<file path="config.mk">
export PLATFORM = asap7
export DESIGN_NAME = bit_diff_counter
export DESIGN_NICKNAME = d
export VERILOG_FILES = /design/src/rtl/bit_diff_counter_pkg.sv /design/src/rtl/bit_diff_counter_xor_cell.sv /design/src/rtl/bit_diff_counter.sv
export SDC_FILE = /design/constraint.sdc
export NUM_CORES = 1
export LEC_CHECK = 0
export BUFFER_PORTS_ARGS = -buffer_cell BUFx2_ASAP7_75t_R
export CELL_PAD_IN_SITES_DETAIL_PLACEMENT = 1
export CELL_PAD_IN_SITES_GLOBAL_PLACEMENT = 1
export CORE_ASPECT_RATIO = 0.7
export CORE_MARGIN = 1
export CORE_UTILIZATION = 47
export CORNER = BC
export DETAILED_ROUTE_END_ITERATION = 12
export HOLD_SLACK_MARGIN = 12.0
export PLACE_DENSITY_LB_ADDON = 0.2
export SLEW_MARGIN = 15
export SYNTH_ARGS = -nofsm -noshare
export SYNTH_HDL_FRONTEND = slang
export SYNTH_SLANG_ARGS = --single-unit
</file>
<file path="constraint.sdc">
# times in ps, capacitances in fF
create_clock -name clk -period 320 [get_ports clk]
set_clock_uncertainty 5 [all_clocks]
set_input_delay 0 -clock clk [delete_from_list [all_inputs] [get_ports clk]]
set_output_delay 0 -clock clk [all_outputs]
set_load 0.5 [all_outputs]
</file>
<file path="src/rtl/bit_diff_counter_pkg.sv">
// Shared state encodings and default sizing for the serial bit-difference counter.
package bit_diff_counter_pkg;

  typedef enum logic [1:0] {
    ST_IDLE = 2'b00,
    ST_RUN  = 2'b01,
    ST_DONE = 2'b10
  } state_t;

  localparam int FRAME_LEN_DEF = 8;
  localparam int CNT_W_DEF     = 4;

endpackage

</file>
<file path="src/rtl/bit_diff_counter_xor_cell.sv">
// xor_cell: one-bit difference a^b from four NAND gates; purely combinational.
module xor_cell (
  input  logic a,
  input  logic b,
  output logic s
);

  logic n_ab;
  logic n_a;
  logic n_b;

  assign n_ab = ~(a & b);
  assign n_a  = ~(a & n_ab);
  assign n_b  = ~(b & n_ab);
  assign s    = ~(n_a & n_b);

endmodule

</file>
<file path="src/rtl/bit_diff_counter.sv">
// Counts x/y bit differences over a FRAME_LEN-pair frame; done appears the cycle after the last valid bit.
// valid=0 stalls the frame indefinitely; start is only honoured while idle.
module bit_diff_counter
  import bit_diff_counter_pkg::*;
#(
  parameter int FRAME_LEN = FRAME_LEN_DEF,
  parameter int CNT_W     = CNT_W_DEF
) (
  input  logic             clk,
  input  logic             reset,
  input  logic             start,
  input  logic             valid,
  input  logic             x,
  input  logic             y,
  output logic             busy,
  output logic             done,
  output logic [CNT_W-1:0] diff_count,
  output logic             parity,
  output logic             equal
);

  localparam int IDX_W = 8;

  state_t           state;
  state_t           state_nxt;
  logic [CNT_W-1:0] acc;
  logic [CNT_W-1:0] acc_sum;
  logic [IDX_W-1:0] idx;
  logic             bit_diff;
  logic             accept;
  logic             last;
  logic             launch;

  xor_cell u_xor_cell (
    .a (x),
    .b (y),
    .s (bit_diff)
  );

  assign launch  = (state == ST_IDLE) && start;
  assign accept  = (state == ST_RUN) && valid;
  assign last    = accept && (idx == IDX_W'(FRAME_LEN - 1));
  // Sum of the bits seen so far including this one; never exceeds FRAME_LEN.
  assign acc_sum = acc + CNT_W'(bit_diff);

  always_ff @(posedge clk) begin
    if (reset) begin
      state <= ST_IDLE;
    end else begin
      state <= state_nxt;
    end
  end

  always_comb begin
    state_nxt = state;
    case (state)
      ST_IDLE: if (start) state_nxt = ST_RUN;
      ST_RUN:  if (last)  state_nxt = ST_DONE;
      ST_DONE: state_nxt = ST_IDLE;
      default: state_nxt = ST_IDLE;
    endcase
  end

  always_ff @(posedge clk) begin
    if (reset) begin
      acc        <= '0;
      idx        <= '0;
      diff_count <= '0;
      parity     <= 1'b0;
      equal      <= 1'b0;
    end else begin
      if (launch) begin
        acc <= '0;
        idx <= '0;
      end else if (accept) begin
        acc <= acc_sum;
        idx <= idx + IDX_W'(1);
      end
      // Results only move when a frame completes, so they stay stable through RUN.
      if (last) begin
        diff_count <= acc_sum;
        parity     <= acc_sum[0];
        equal      <= (acc_sum == '0);
      end
    end
  end

  assign busy = (state != ST_IDLE);
  assign done = (state == ST_DONE);

endmodule

</file>
After elaboration in Yosys (flattened, before gate mapping) --
Index checks and enable logic that the tools add are counted.
Cells by class: add/sub/neg operators 2, $mul 0, div/mod/pow operators 0, $lt $le $gt $ge 0, equality and inequality tests 5, shifts and indexed selects 0, mux-type cells 3, bitwise operators 8, reduce and logical (&&, ||, !) cells 8
Operators by type and width (count):
- adder 8 x 1 -> 8 bit (second input constant) | 1
- == test 8 x 3 -> 1 bit (second input constant) | 1
- adder 4 x 1 -> 4 bit | 1
- bitwise AND 1 bit | 4
- logical NOT 4 bit | 1
- two-way mux 2 bit | 2
- != test 2 bit (second input constant) | 2
- NOT 1 bit | 4
- one-hot mux 2 bit (2 select lines) | 1
- logical AND 1 bit | 3
- == test 2 x 1 -> 1 bit (second input constant) | 1
- == test 2 bit (second input constant) | 1
- logical NOT 2 bit | 1
- AND reduction 2 bit | 1
- nonzero test 2 bit | 1
- OR reduction 2 bit | 1
Storage, ports and cells: bits in registers 20, latch bits 0, memory bits (writable) 0, ROM bits 0, logic and storage cells 32, memories 0

Longest topological paths before layout --
Gate-level depths: netlist of the first run.
depth in word-level cells 8, gate-level depth with buffers 6, depth with buffers taken out 5

By module --
Synthesis of the first run repeated with hierarchy kept, for this count alone.
Second synthesis, totals: cell total of the unflattened synthesis 105, area, all modules 13.924 um^2
Modules (own cells, without submodules):
- bit_diff_counter | times used 1, cells an instance 104, area each 13.749 um^2
- xor_cell | times used 1, cells an instance 1, area each 0.175 um^2

Worst setup path after synthesis of the first run --
OpenSTA, ideal clock, no wires.
path kind flip-flop to flip-flop, start reg idx[0], end reg idx[7], library setup time 14.9 ps, arrival 186.5 ps, required time 300.1 ps, path slack 113.6 ps, stages on the path, launching flop included 6, cells stage by stage DFFHQNx1 > OR3x1 > OR4x2 > OR5x1 > XOR2x2 > AND2x4
On the way: word-level cells in the longest chain between the ends 1
RTL lines:
- from (decl) | line bit_diff_counter.sv:28 | logic [IDX_W-1:0] idx;
- from (signal assigned) | line bit_diff_counter.sv:77 | idx <= idx + IDX_W'(1);
- adder 8 x 1 -> 8 bit | line bit_diff_counter.sv:77
No other way between the ends. A chain may end at the register's enable or synchronous reset.

Worst setup path after layout of the first run --
start reg idx[0], end reg equal
On the way: word-level cells in the longest chain between the ends 2
RTL lines:
- == test 8 x 3 -> 1 bit | line bit_diff_counter.sv:42 | assign last = accept && (idx == IDX_W'(FRAME_LEN - 1));
- logical AND 1 bit | line bit_diff_counter.sv:42
- to (signal assigned) | line bit_diff_counter.sv:83 | equal <= (acc_sum == '0);
- to (decl) | line bit_diff_counter.sv:19 | output logic equal
No other way between the ends.

==> impl_metrics.ini, run 1 <==
[detailed_routing]
m2_length_um = 91
m4WireLength_um = 17
first_pass_iters = 2
drc_errors = 0
route.m3.wl_um = 99
first_iter_violations = 7
wl_per_cell_um = 1.49
wirelength_um = 216
via_count = 866
ant_nets = 0
avgViaCountPerCell = 5.97

[placement]
gp_congestion = 0.462
io_buffers = 13
dp_hpwl_um = 153
pre_cts_slack_ps = 108

[clocking]
htreeDepth = 1
cts.sinks = 19
cts_setup_buffers = 0
clk_pin_slew_ps = 26
cts_tree = built
clockBufferDepth = 2
clockRootBuffer = BUFx2
cts_buffers = 3
clkLatencyLatePin_ps = 34

[yosys]
syn_avg_cell_area_sq_um = 0.137
synthesis.area_sq_um = 12.6
synth_cells = 92
synth_area_leaders = DFFHQNx1, NAND2x1, OA211x2, XOR2x2, INVx1
yosys.area.top_type = DFFHQNx1
ys_ff_latch = 19
syn_nets = 98
synth_top_area_frac = 0.441
yosys_warnings = 1
synth_cell_type_count = 21
synth_seq_area_share = 0.441

[timing]
fin_ws_ps = 96.7
post-route-period-util = 0.698
tns_ps = 0
slew_headroom = 0.767
rsz0062_at_grt = false
min_period_ps = 223
fmax_mhz = 4480
hold_ws_ps = 17.6
hold_violations = 0
setup_viol = 0
report.final.slew_viol_count = 0
tightest_slew_ps = 74.6

[finish]
nFillCells = 181
final_core_util = 0.615
nNetsFinal = 122
syn2layout_area_growth_pct = 21.0
diodes = 0
layout_commonest_cell = BUFx2
drive_gt1_frac = 0.435
final_cell_mix = BUFx2, DFFHQNx1, NAND2x1

[power]
fin_total_pwr_uw = 171
power.leakage_nw = 9.43
power.density_nw_per_um2 = 11300
worst_ir_drop_vdd_mv = 3.13

[global_routing]
grt_usage = 0.0555
grt_pass1_vias = 833
grt_max_degree = 13
grt_pass1_wl_um = 360
grt-ovfl-total = 0

[min_path]
min_path_type = input port to register
holdPathStages = 7

[floorplan]
die_x_um = 8.18
initial_core_util = 0.509
die_h_um = 6.33
io_pins = 14
rows = 15
core_sq_um = 24.7
dieArea_sq_um = 51.7

[critical_path]
crit_path_top_delay_cell = DFFHQNx1
r2r_cells = 6
path_buf_inv = 1
path_max_fanout = 12
critical_path_class = register to register
endpoint_kind = register
required_ps = 343
crit_cells = 6
startpoint_type = register
max_stage_delay_ps = 54
path_cells = OR3x1 > OR4x2 > OR2x2 > OR5x1 > AOI21x1 > BUFx2
critPathTopFamily = simple AND/OR/NAND/NOR gates
critPathArrivalTime_ps = 246

[job]
max_cap_violations = 0

[run_status]
status = finished clean
==> synth_stat cells <==
| cell type | count |
|---|---|
| AND2x2 | 3 |
| AND2x4 | 1 |
| AND3x1 | 5 |
| AND4x1 | 1 |
| AND5x1 | 1 |
| AOI21x1 | 2 |
| BUFx2 | 3 |
| BUFx6f | 1 |
| DFFHQNx1 | 19 |
| INVx1 | 11 |
| NAND2x1 | 14 |
| OA211x2 | 8 |
| OA21x2 | 1 |
| OAI21x1 | 4 |
| OR2x2 | 2 |
| OR3x1 | 4 |
| OR4x1 | 2 |
| OR4x2 | 2 |
| OR5x1 | 2 |
| XNOR2x2 | 1 |
| XOR2x2 | 5 |
==> worst paths after layout <==
| path | start | to | slack, ps |
|---|---|---|---|
| setup / recovery | idx[0]$_SDFFE_PP0P_ | equal$_SDFFE_PP0P_ | 97 |
| hold / removal | start | state[0]$_SDFFE_PP0P_ | 18 |
| setup reg to reg | idx[0]$_SDFFE_PP0P_ | equal$_SDFFE_PP0P_ | 97 |
| hold reg to reg | state[1]$_SDFFE_PP0P_ | state[0]$_SDFFE_PP0P_ | 38 |
==> flip-flops by register name (all words and copies together) (netlist names) <==
| signal | count |
|---|---|
| diff_count | 4 |
| equal | 1 |
| idx | 8 |
| state | 2 |
| acc | 4 |
==> cell type report <==
cell class,instances,area [sq um],area share
timing repair buffer,23,1.68,0.110
inverter,11,0.481,0.0316
sequential,19,5.54,0.364
clock buffer,4,0.452,0.0297
multi-input combinational,58,6.18,0.407
tap,30,0.875,0.0575
==> per-layer routing <==
layer / share of wire / track usage / vias to the layer above
M7: 0 / 0 / -
M6: 0 / 0 / 0
M5: 0.037 / 0.0193 / 0
M4: 0.079 / 0.0280 / 9
M3: 0.46 / 0.105 / 37
M2: 0.42 / 0.121 / 463
M1: - / - / 357
==> kinds of logic after synthesis <==
group / synth area share
and+or+nand+nor: 0.277
DFF: 0.441
AOI/OAI and AO/OA: 0.138
buffers and inverters: 0.0673
xor gates and xnor gates: 0.0766
==> metrics by stage <==
stage	cells	instance area (sq um)
floorplan	92	12.6
global placement	131	14.0
detailed placement	131	14.0
CTS	145	15.2
global route	145	15.2
finish	145	15.2
==> worst min-delay path: stages <==
cell and delay (ps):
BUFx2 10, BUFx2 12, BUFx2 12, INVx1 6, BUFx2 13, NAND2x1 5
AND4x1 12
==> power by group <==
group	internal (mW)	switching [mW]	total [mW]
sequential	0.0906	0.00218	0.0927
clock	0.0338	0.0290	0.0627
combinational	0.00828	0.00743	0.0157
==> timing repair <==
action,CTS,global route
hold buffers,10,0
endpoints found under the setup margin,0,0
endpoints found under the hold margin,15,0
gates resized for setup,0,0
(Power assumes the default switching activity.)
==> run 2, diff against run 1 <==
--- a/config.mk
+++ b/config.mk
@@ -10,7 +10,7 @@
 export CELL_PAD_IN_SITES_GLOBAL_PLACEMENT = 1
 export CORE_ASPECT_RATIO = 0.7
 export CORE_MARGIN = 1
-export CORE_UTILIZATION = 47
+export CORE_UTILIZATION = 44
 export CORNER = BC
 export DETAILED_ROUTE_END_ITERATION = 12
 export HOLD_SLACK_MARGIN = 12.0
==> constraint.sdc (replaced) <==
# times in ps, capacitances in fF
create_clock -name clk -period 220 [get_ports clk]
set_clock_uncertainty 5 [all_clocks]
set_input_delay 0 -clock clk [delete_from_list [all_inputs] [get_ports clk]]
set_output_delay 0 -clock clk [all_outputs]
set_load 0.5 [all_outputs]
==> run 2 against run 1 <==
Against the previous run:
- sequential power up 45%
- hold slack better by 1.3 ps
- first-iteration DRC count grew to 4.3 times the previous value
- combinational power increased by 64%
- register-to-register slack got worse by 90 ps
- sequential cell count stayed put
- critical path type unchanged
- critical endpoint unchanged
- largest cell class unchanged
==> impl_metrics.ini, run 2 (synthesis gave the netlist of run 1 again) <==
[run_status]
status = finished clean

[clocking]
cts_setup_buffers = 0
cts_buffers = 3
clk_pin_slew_ps = 25
htreeDepth = 1
cts_tree = built
clkLatencyLatePin_ps = 34
clockBufferDepth = 2
clockRootBuffer = BUFx2
cts.sinks = 19

[floorplan]
core_sq_um = 27.3
dieArea_sq_um = 54.3
die_x_um = 8.39
rows = 16
io_pins = 14
initial_core_util = 0.460
die_h_um = 6.47

[finish]
nNetsFinal = 125
syn2layout_area_growth_pct = 23.5
largest_register_ffs = 8
nFillCells = 196
final_cell_mix = BUFx2, DFFHQNx1, NAND2x1
drive_gt1_frac = 0.449
diodes = 0
layout_commonest_cell = BUFx2
top_regs = idx (8), acc (4), diff_count (4)
largest_register = idx
layout.cells.non_filler = 150

[critical_path]
r2r_start = idx[1]$_SDFFE_PP0P_
path_max_fanout = 12
required_ps = 242
endpoint_kind = register
startpoint_type = register
critPathArrivalTime_ps = 236
critical_path_class = register to register
r2r_setup_slack_ps = 6
r2r_cells = 6
r2r-end = equal$_SDFFE_PP0P_

[detailed_routing]
route.m3.wl_um = 98
first_iter_violations = 30
first_pass_iters = 3
m2_length_um = 95
drc_errors = 0
avgViaCountPerCell = 5.61
via_count = 842
ant_nets = 0
wirelength_um = 218
m4WireLength_um = 18
wl_per_cell_um = 1.45

[job]
max_cap_violations = 0

[power]
power.leakage_nw = 9.76
power.density_nw_per_um2 = 16100
internal_power_uw = 194
pwr-share-comb = 0.103
worst_ir_drop_vdd_mv = 4.82
pwr-share-clk = 0.362
p_sw_frac = 0.223
p_switching_uw = 55.9
power_frac_seq = 0.535
fin_total_pwr_uw = 250

[timing]
slew_headroom = 0.878
min_period_ps = 214
fmax_mhz = 4680
rsz0062_at_grt = false
post-route-period-util = 0.971
tightest_slew_ps = 38.9
hold_violations = 0
report.final.slew_viol_count = 0
tns_ps = 0
setup_viol = 0

[global_routing]
grt_max_degree = 13
grt_usage = 0.0563
grt_pass1_vias = 892
grt_pass1_wl_um = 382
grt-ovfl-total = 0

[min_path]
min_from = start
min_to = state[0]$_SDFFE_PP0P_
holdPathStages = 7
min_path_type = input port to register

[placement]
io_buffers = 13
gp_congestion = 0.459
dp_hpwl_um = 168
dp_cells = 136
## run 2: cell types whose count changed in the layout (fill, tap and decap cells not counted)
cell	delta
BUFx3	+3
## run 2: through the flow
step                      setup slack (ps)  utilization  area [sq um]  hold slack (ps)
after floorplan                       13.6            -          12.6            -10.3
after global placement                20.5        0.526          14.3             5.13
after detailed placement              17.2        0.526          14.3             5.35
after CTS                             6.94        0.569          15.5             17.6
after global routing                  1.24        0.569          15.5             19.3
final                                 6.36        0.569          15.5             18.9
## run 2: worst max path at each step
stage                             start                  end  slack, ps  cells after the start
detailed placement  idx[1]$_SDFFE_PP0P_   equal$_SDFFE_PP0P_         17                      5
floorplan           idx[0]$_SDFFE_PP0P_  idx[7]$_SDFFE_PP0P_         14                      5
finish              idx[1]$_SDFFE_PP0P_   equal$_SDFFE_PP0P_          6                      6
CTS                 idx[1]$_SDFFE_PP0P_   equal$_SDFFE_PP0P_          7                      6
global placement    idx[1]$_SDFFE_PP0P_  idx[7]$_SDFFE_PP0P_         20                      5
global route        idx[1]$_SDFFE_PP0P_   equal$_SDFFE_PP0P_          1                      6
## run 2: cell type report
cell class / count / area, sq um / area share
clock buffers: 4 / 0.452 / 0.0291
multi-input cells: 58 / 6.18 / 0.398
repair buffers: 26 / 1.94 / 0.125
well taps: 32 / 0.933 / 0.0601
inverters: 11 / 0.481 / 0.0310
flip-flops and latches: 19 / 5.54 / 0.357
## run 2: worst max-delay path: stages, from the launching register on
cell and delay [ps]:
DFFHQNx1 46, OR3x1 24, OR4x2 39, OR2x2 32, OR5x1 37, AOI21x1 9
BUFx2 13
## run 2: metal layers
metal,vias up,part of all wire,GRT usage
M1,363,-,-
M2,443,0.44,0.129
M3,29,0.45,0.104
M7,-,0,0
M4,7,0.083,0.0288
M6,0,0,0
M5,0,0.028,0.0147
## run 2: power groups by stage
stage	sequential, mW	combinational [mW]	clock [mW]
after global routing	0.134	0.0271	0.0957
final	0.134	0.0257	0.0906
after detailed placement	0.139	0.0222	0
after global placement	0.139	0.0218	0
after floorplan	0.140	0.0156	0
after CTS	0.134	0.0258	0.0920
## run 2: what timing repair did
item / CTS / global route
resized for setup: 0 / 0
hold buffers: 10 / 0
endpoints found under the hold margin: 15 / 0
==> run 3, diff against run 2 <==
--- a/config.mk
+++ b/config.mk
@@ -5,12 +5,13 @@
 export SDC_FILE = /design/constraint.sdc
 export NUM_CORES = 1
 export LEC_CHECK = 0
+export ABC_AREA = 1
 export BUFFER_PORTS_ARGS = -buffer_cell BUFx2_ASAP7_75t_R
 export CELL_PAD_IN_SITES_DETAIL_PLACEMENT = 1
 export CELL_PAD_IN_SITES_GLOBAL_PLACEMENT = 1
 export CORE_ASPECT_RATIO = 0.7
 export CORE_MARGIN = 1
-export CORE_UTILIZATION = 44
+export CORE_UTILIZATION = 45
 export CORNER = BC
 export DETAILED_ROUTE_END_ITERATION = 12
 export HOLD_SLACK_MARGIN = 12.0
==> run 3 against run 2 <==
Against the previous run:
- critical path depth is 3 higher
- total power is 8.1% lower
- area after synthesis grew 15%
- core utilization shrank 1.1 points
- first-iteration DRC count shrank 40%
- cell area grew 11%
- count of clock-buffer cells in the layout unchanged
- via count grew 15%
- worst setup slack improved by 30 ps
- maximum frequency increased by 16%
==> impl_metrics.ini, run 3 <==
[yosys]
synth_area_leaders = DFFHQNx1, NAND2x1, AOI21x1, XOR2x2, INVx1
synth_cell_type_count = 22
async_reset_ff_frac = 0
yosys.area.top_type = DFFHQNx1
synthesis.area_sq_um = 14.4
synth_cells = 111
synth_seq_area_share = 0.385
ys_ff_latch = 19
syn_avg_cell_area_sq_um = 0.130
syn_nets = 117
yosys_warnings = 1
synthFlopType = DFFHQNx1
synth_top_area_frac = 0.385
synth_common_cells = DFFHQNx1, INVx1, NAND2x1
yosysMostFrequentCell = DFFHQNx1

[detailed_routing]
m2_length_um = 106
wl_per_cell_um = 1.46
ant_nets = 0
top_layer = M5
m4WireLength_um = 21
via_count = 968
first_pass_iters = 3
avgViaCountPerCell = 5.69
drc_errors = 0
first_iter_violations = 18
wirelength_um = 248
route.m3.wl_um = 114

[critical_path]
max_stage_delay_ps = 57
critical_path_class = register to register
required_ps = 250
critPathTopFamily = simple AND/OR/NAND/NOR gates
critPathArrivalTime_ps = 214
path_max_fanout = 7
endpoint_kind = register
startpoint_type = register
path_cells = NAND3x2 > NOR2x2 > NAND2x2 > NOR2x2 > NAND2x1 > NOR2x1 > NAND2x1 > AOI21x1 > BUFx2
crit_path_top_delay_cell = DFFHQNx1
r2r_start = state[1]$_SDFFE_PP0P_
startpoint = state[1]$_SDFFE_PP0P_
path_buf_inv = 1

[finish]
final_cell_mix = BUFx2, DFFHQNx1, INVx1
design_area_sq_um = 17.2
layout_commonest_cell = BUFx2
layout.cells.non_filler = 170
diodes = 0
nNetsFinal = 143
drive_gt1_frac = 0.397
top_regs = idx (8), acc (4), diff_count (4)
syn2layout_area_growth_pct = 19.1
largest_register = idx
largest_register_ffs = 8
final_core_util = 0.558

[timing]
rsz0062_at_grt = false
tns_ps = 0
slew_headroom = 0.848
setup_viol = 0
min_period_ps = 184
hold_violations = 0
report.final.slew_viol_count = 0
post-route-period-util = 0.834
fmax_mhz = 5450
tightest_slew_ps = 48.7
hold_ws_ps = 14.1

[global_routing]
grt_pass1_vias = 942
grt_max_degree = 11
grt_usage = 0.0597
grt_pass1_wl_um = 434
grt-ovfl-total = 0

[clocking]
cts_tree = built
cts_resized = 0
cts_setup_buffers = 0
cts_buffers = 3
clockBufferDepth = 2
cts.sinks = 19
clockRootBuffer = BUFx2
htreeDepth = 1
clk_pin_slew_ps = 24
clkLatencyLatePin_ps = 34

[run_status]
status = finished clean

[placement]
dp_cells = 156
dp_hpwl_um = 192
postPlaceCellArea_sq_um = 16.1
io_buffers = 13
gp_congestion = 0.480

[power]
power.leakage_nw = 10.5
power.density_nw_per_um2 = 13400
worst_ir_drop_vdd_mv = 3.48

[min_path]
min_path_type = input port to register
min_from = x

[floorplan]
initial_core_util = 0.469
core_sq_um = 30.7
io_pins = 14
rows = 17
die_h_um = 6.73
die_x_um = 8.76
dieArea_sq_um = 59.0

[job]
max_cap_violations = 0
run 3: power breakdown:
group	internal, mW	switching [mW]
logic	0.0144	0.0161
registers	0.132	0.00199
clock network	0.0243	0.0410
total	0.171	0.0590
run 3: cell type report:
class                           count  area [sq um]
Sequential cell                    19          5.54
Timing Repair Buffer               24          1.76
Inverter                           19         0.860
Multi-Input combinational cell     70          7.71
Clock buffer                        4         0.292
Fill cell                         218          13.6
Tap cell                           34         0.991
run 3: worst paths after layout:
kind / to / slack, ps / depth (start not counted)
hold reg to reg: idx[1]$_SDFFE_PP0P_ / 36 / 1
hold / removal: acc[1]$_SDFFE_PP0P_ / 14 / 5
setup / recovery: equal$_SDFFE_PP0P_ / 36 / 9
setup reg to reg: equal$_SDFFE_PP0P_ / 36 / 9
run 3: stage by stage:
stage / setup WS, ps / total power [mW]
final: 36.4 / 0.230
after global routing: 25.9 / 0.236
after CTS: 36.1 / 0.232
after detailed placement: 42.8 / 0.166
after global placement: 45.0 / 0.166
after floorplan: 54.8 / 0.161
run 3: per-layer routing:
layer  vias up  track usage
M3          48        0.116
M6           0            0
M4           9       0.0245
M2         509        0.135
M5           0       0.0149
M1         402            -
M7           -            0
run 3: cells by family after synthesis:
group,after synthesis,synth area share
AND/OR/NAND/NOR,38,0.281
buffers and inverters,22,0.0800
flip-flops,19,0.385
XOR/XNOR,5,0.0557
AO/OA/AOI/OAI,27,0.198
run 3: worst reg2reg max path: stages (launching register included):
cell and delay, ps:
DFFHQNx1 57, NAND3x2 25, NOR2x2 15, NAND2x2 19, NOR2x2 14, NAND2x1 10, NOR2x1 9, NAND2x1 9
AOI21x1 7, BUFx2 14
run 3: timing repair:
item,CTS,global route
setup endpoints to repair,0,0
hold buffers,10,0
hold endpoints to repair,18,0
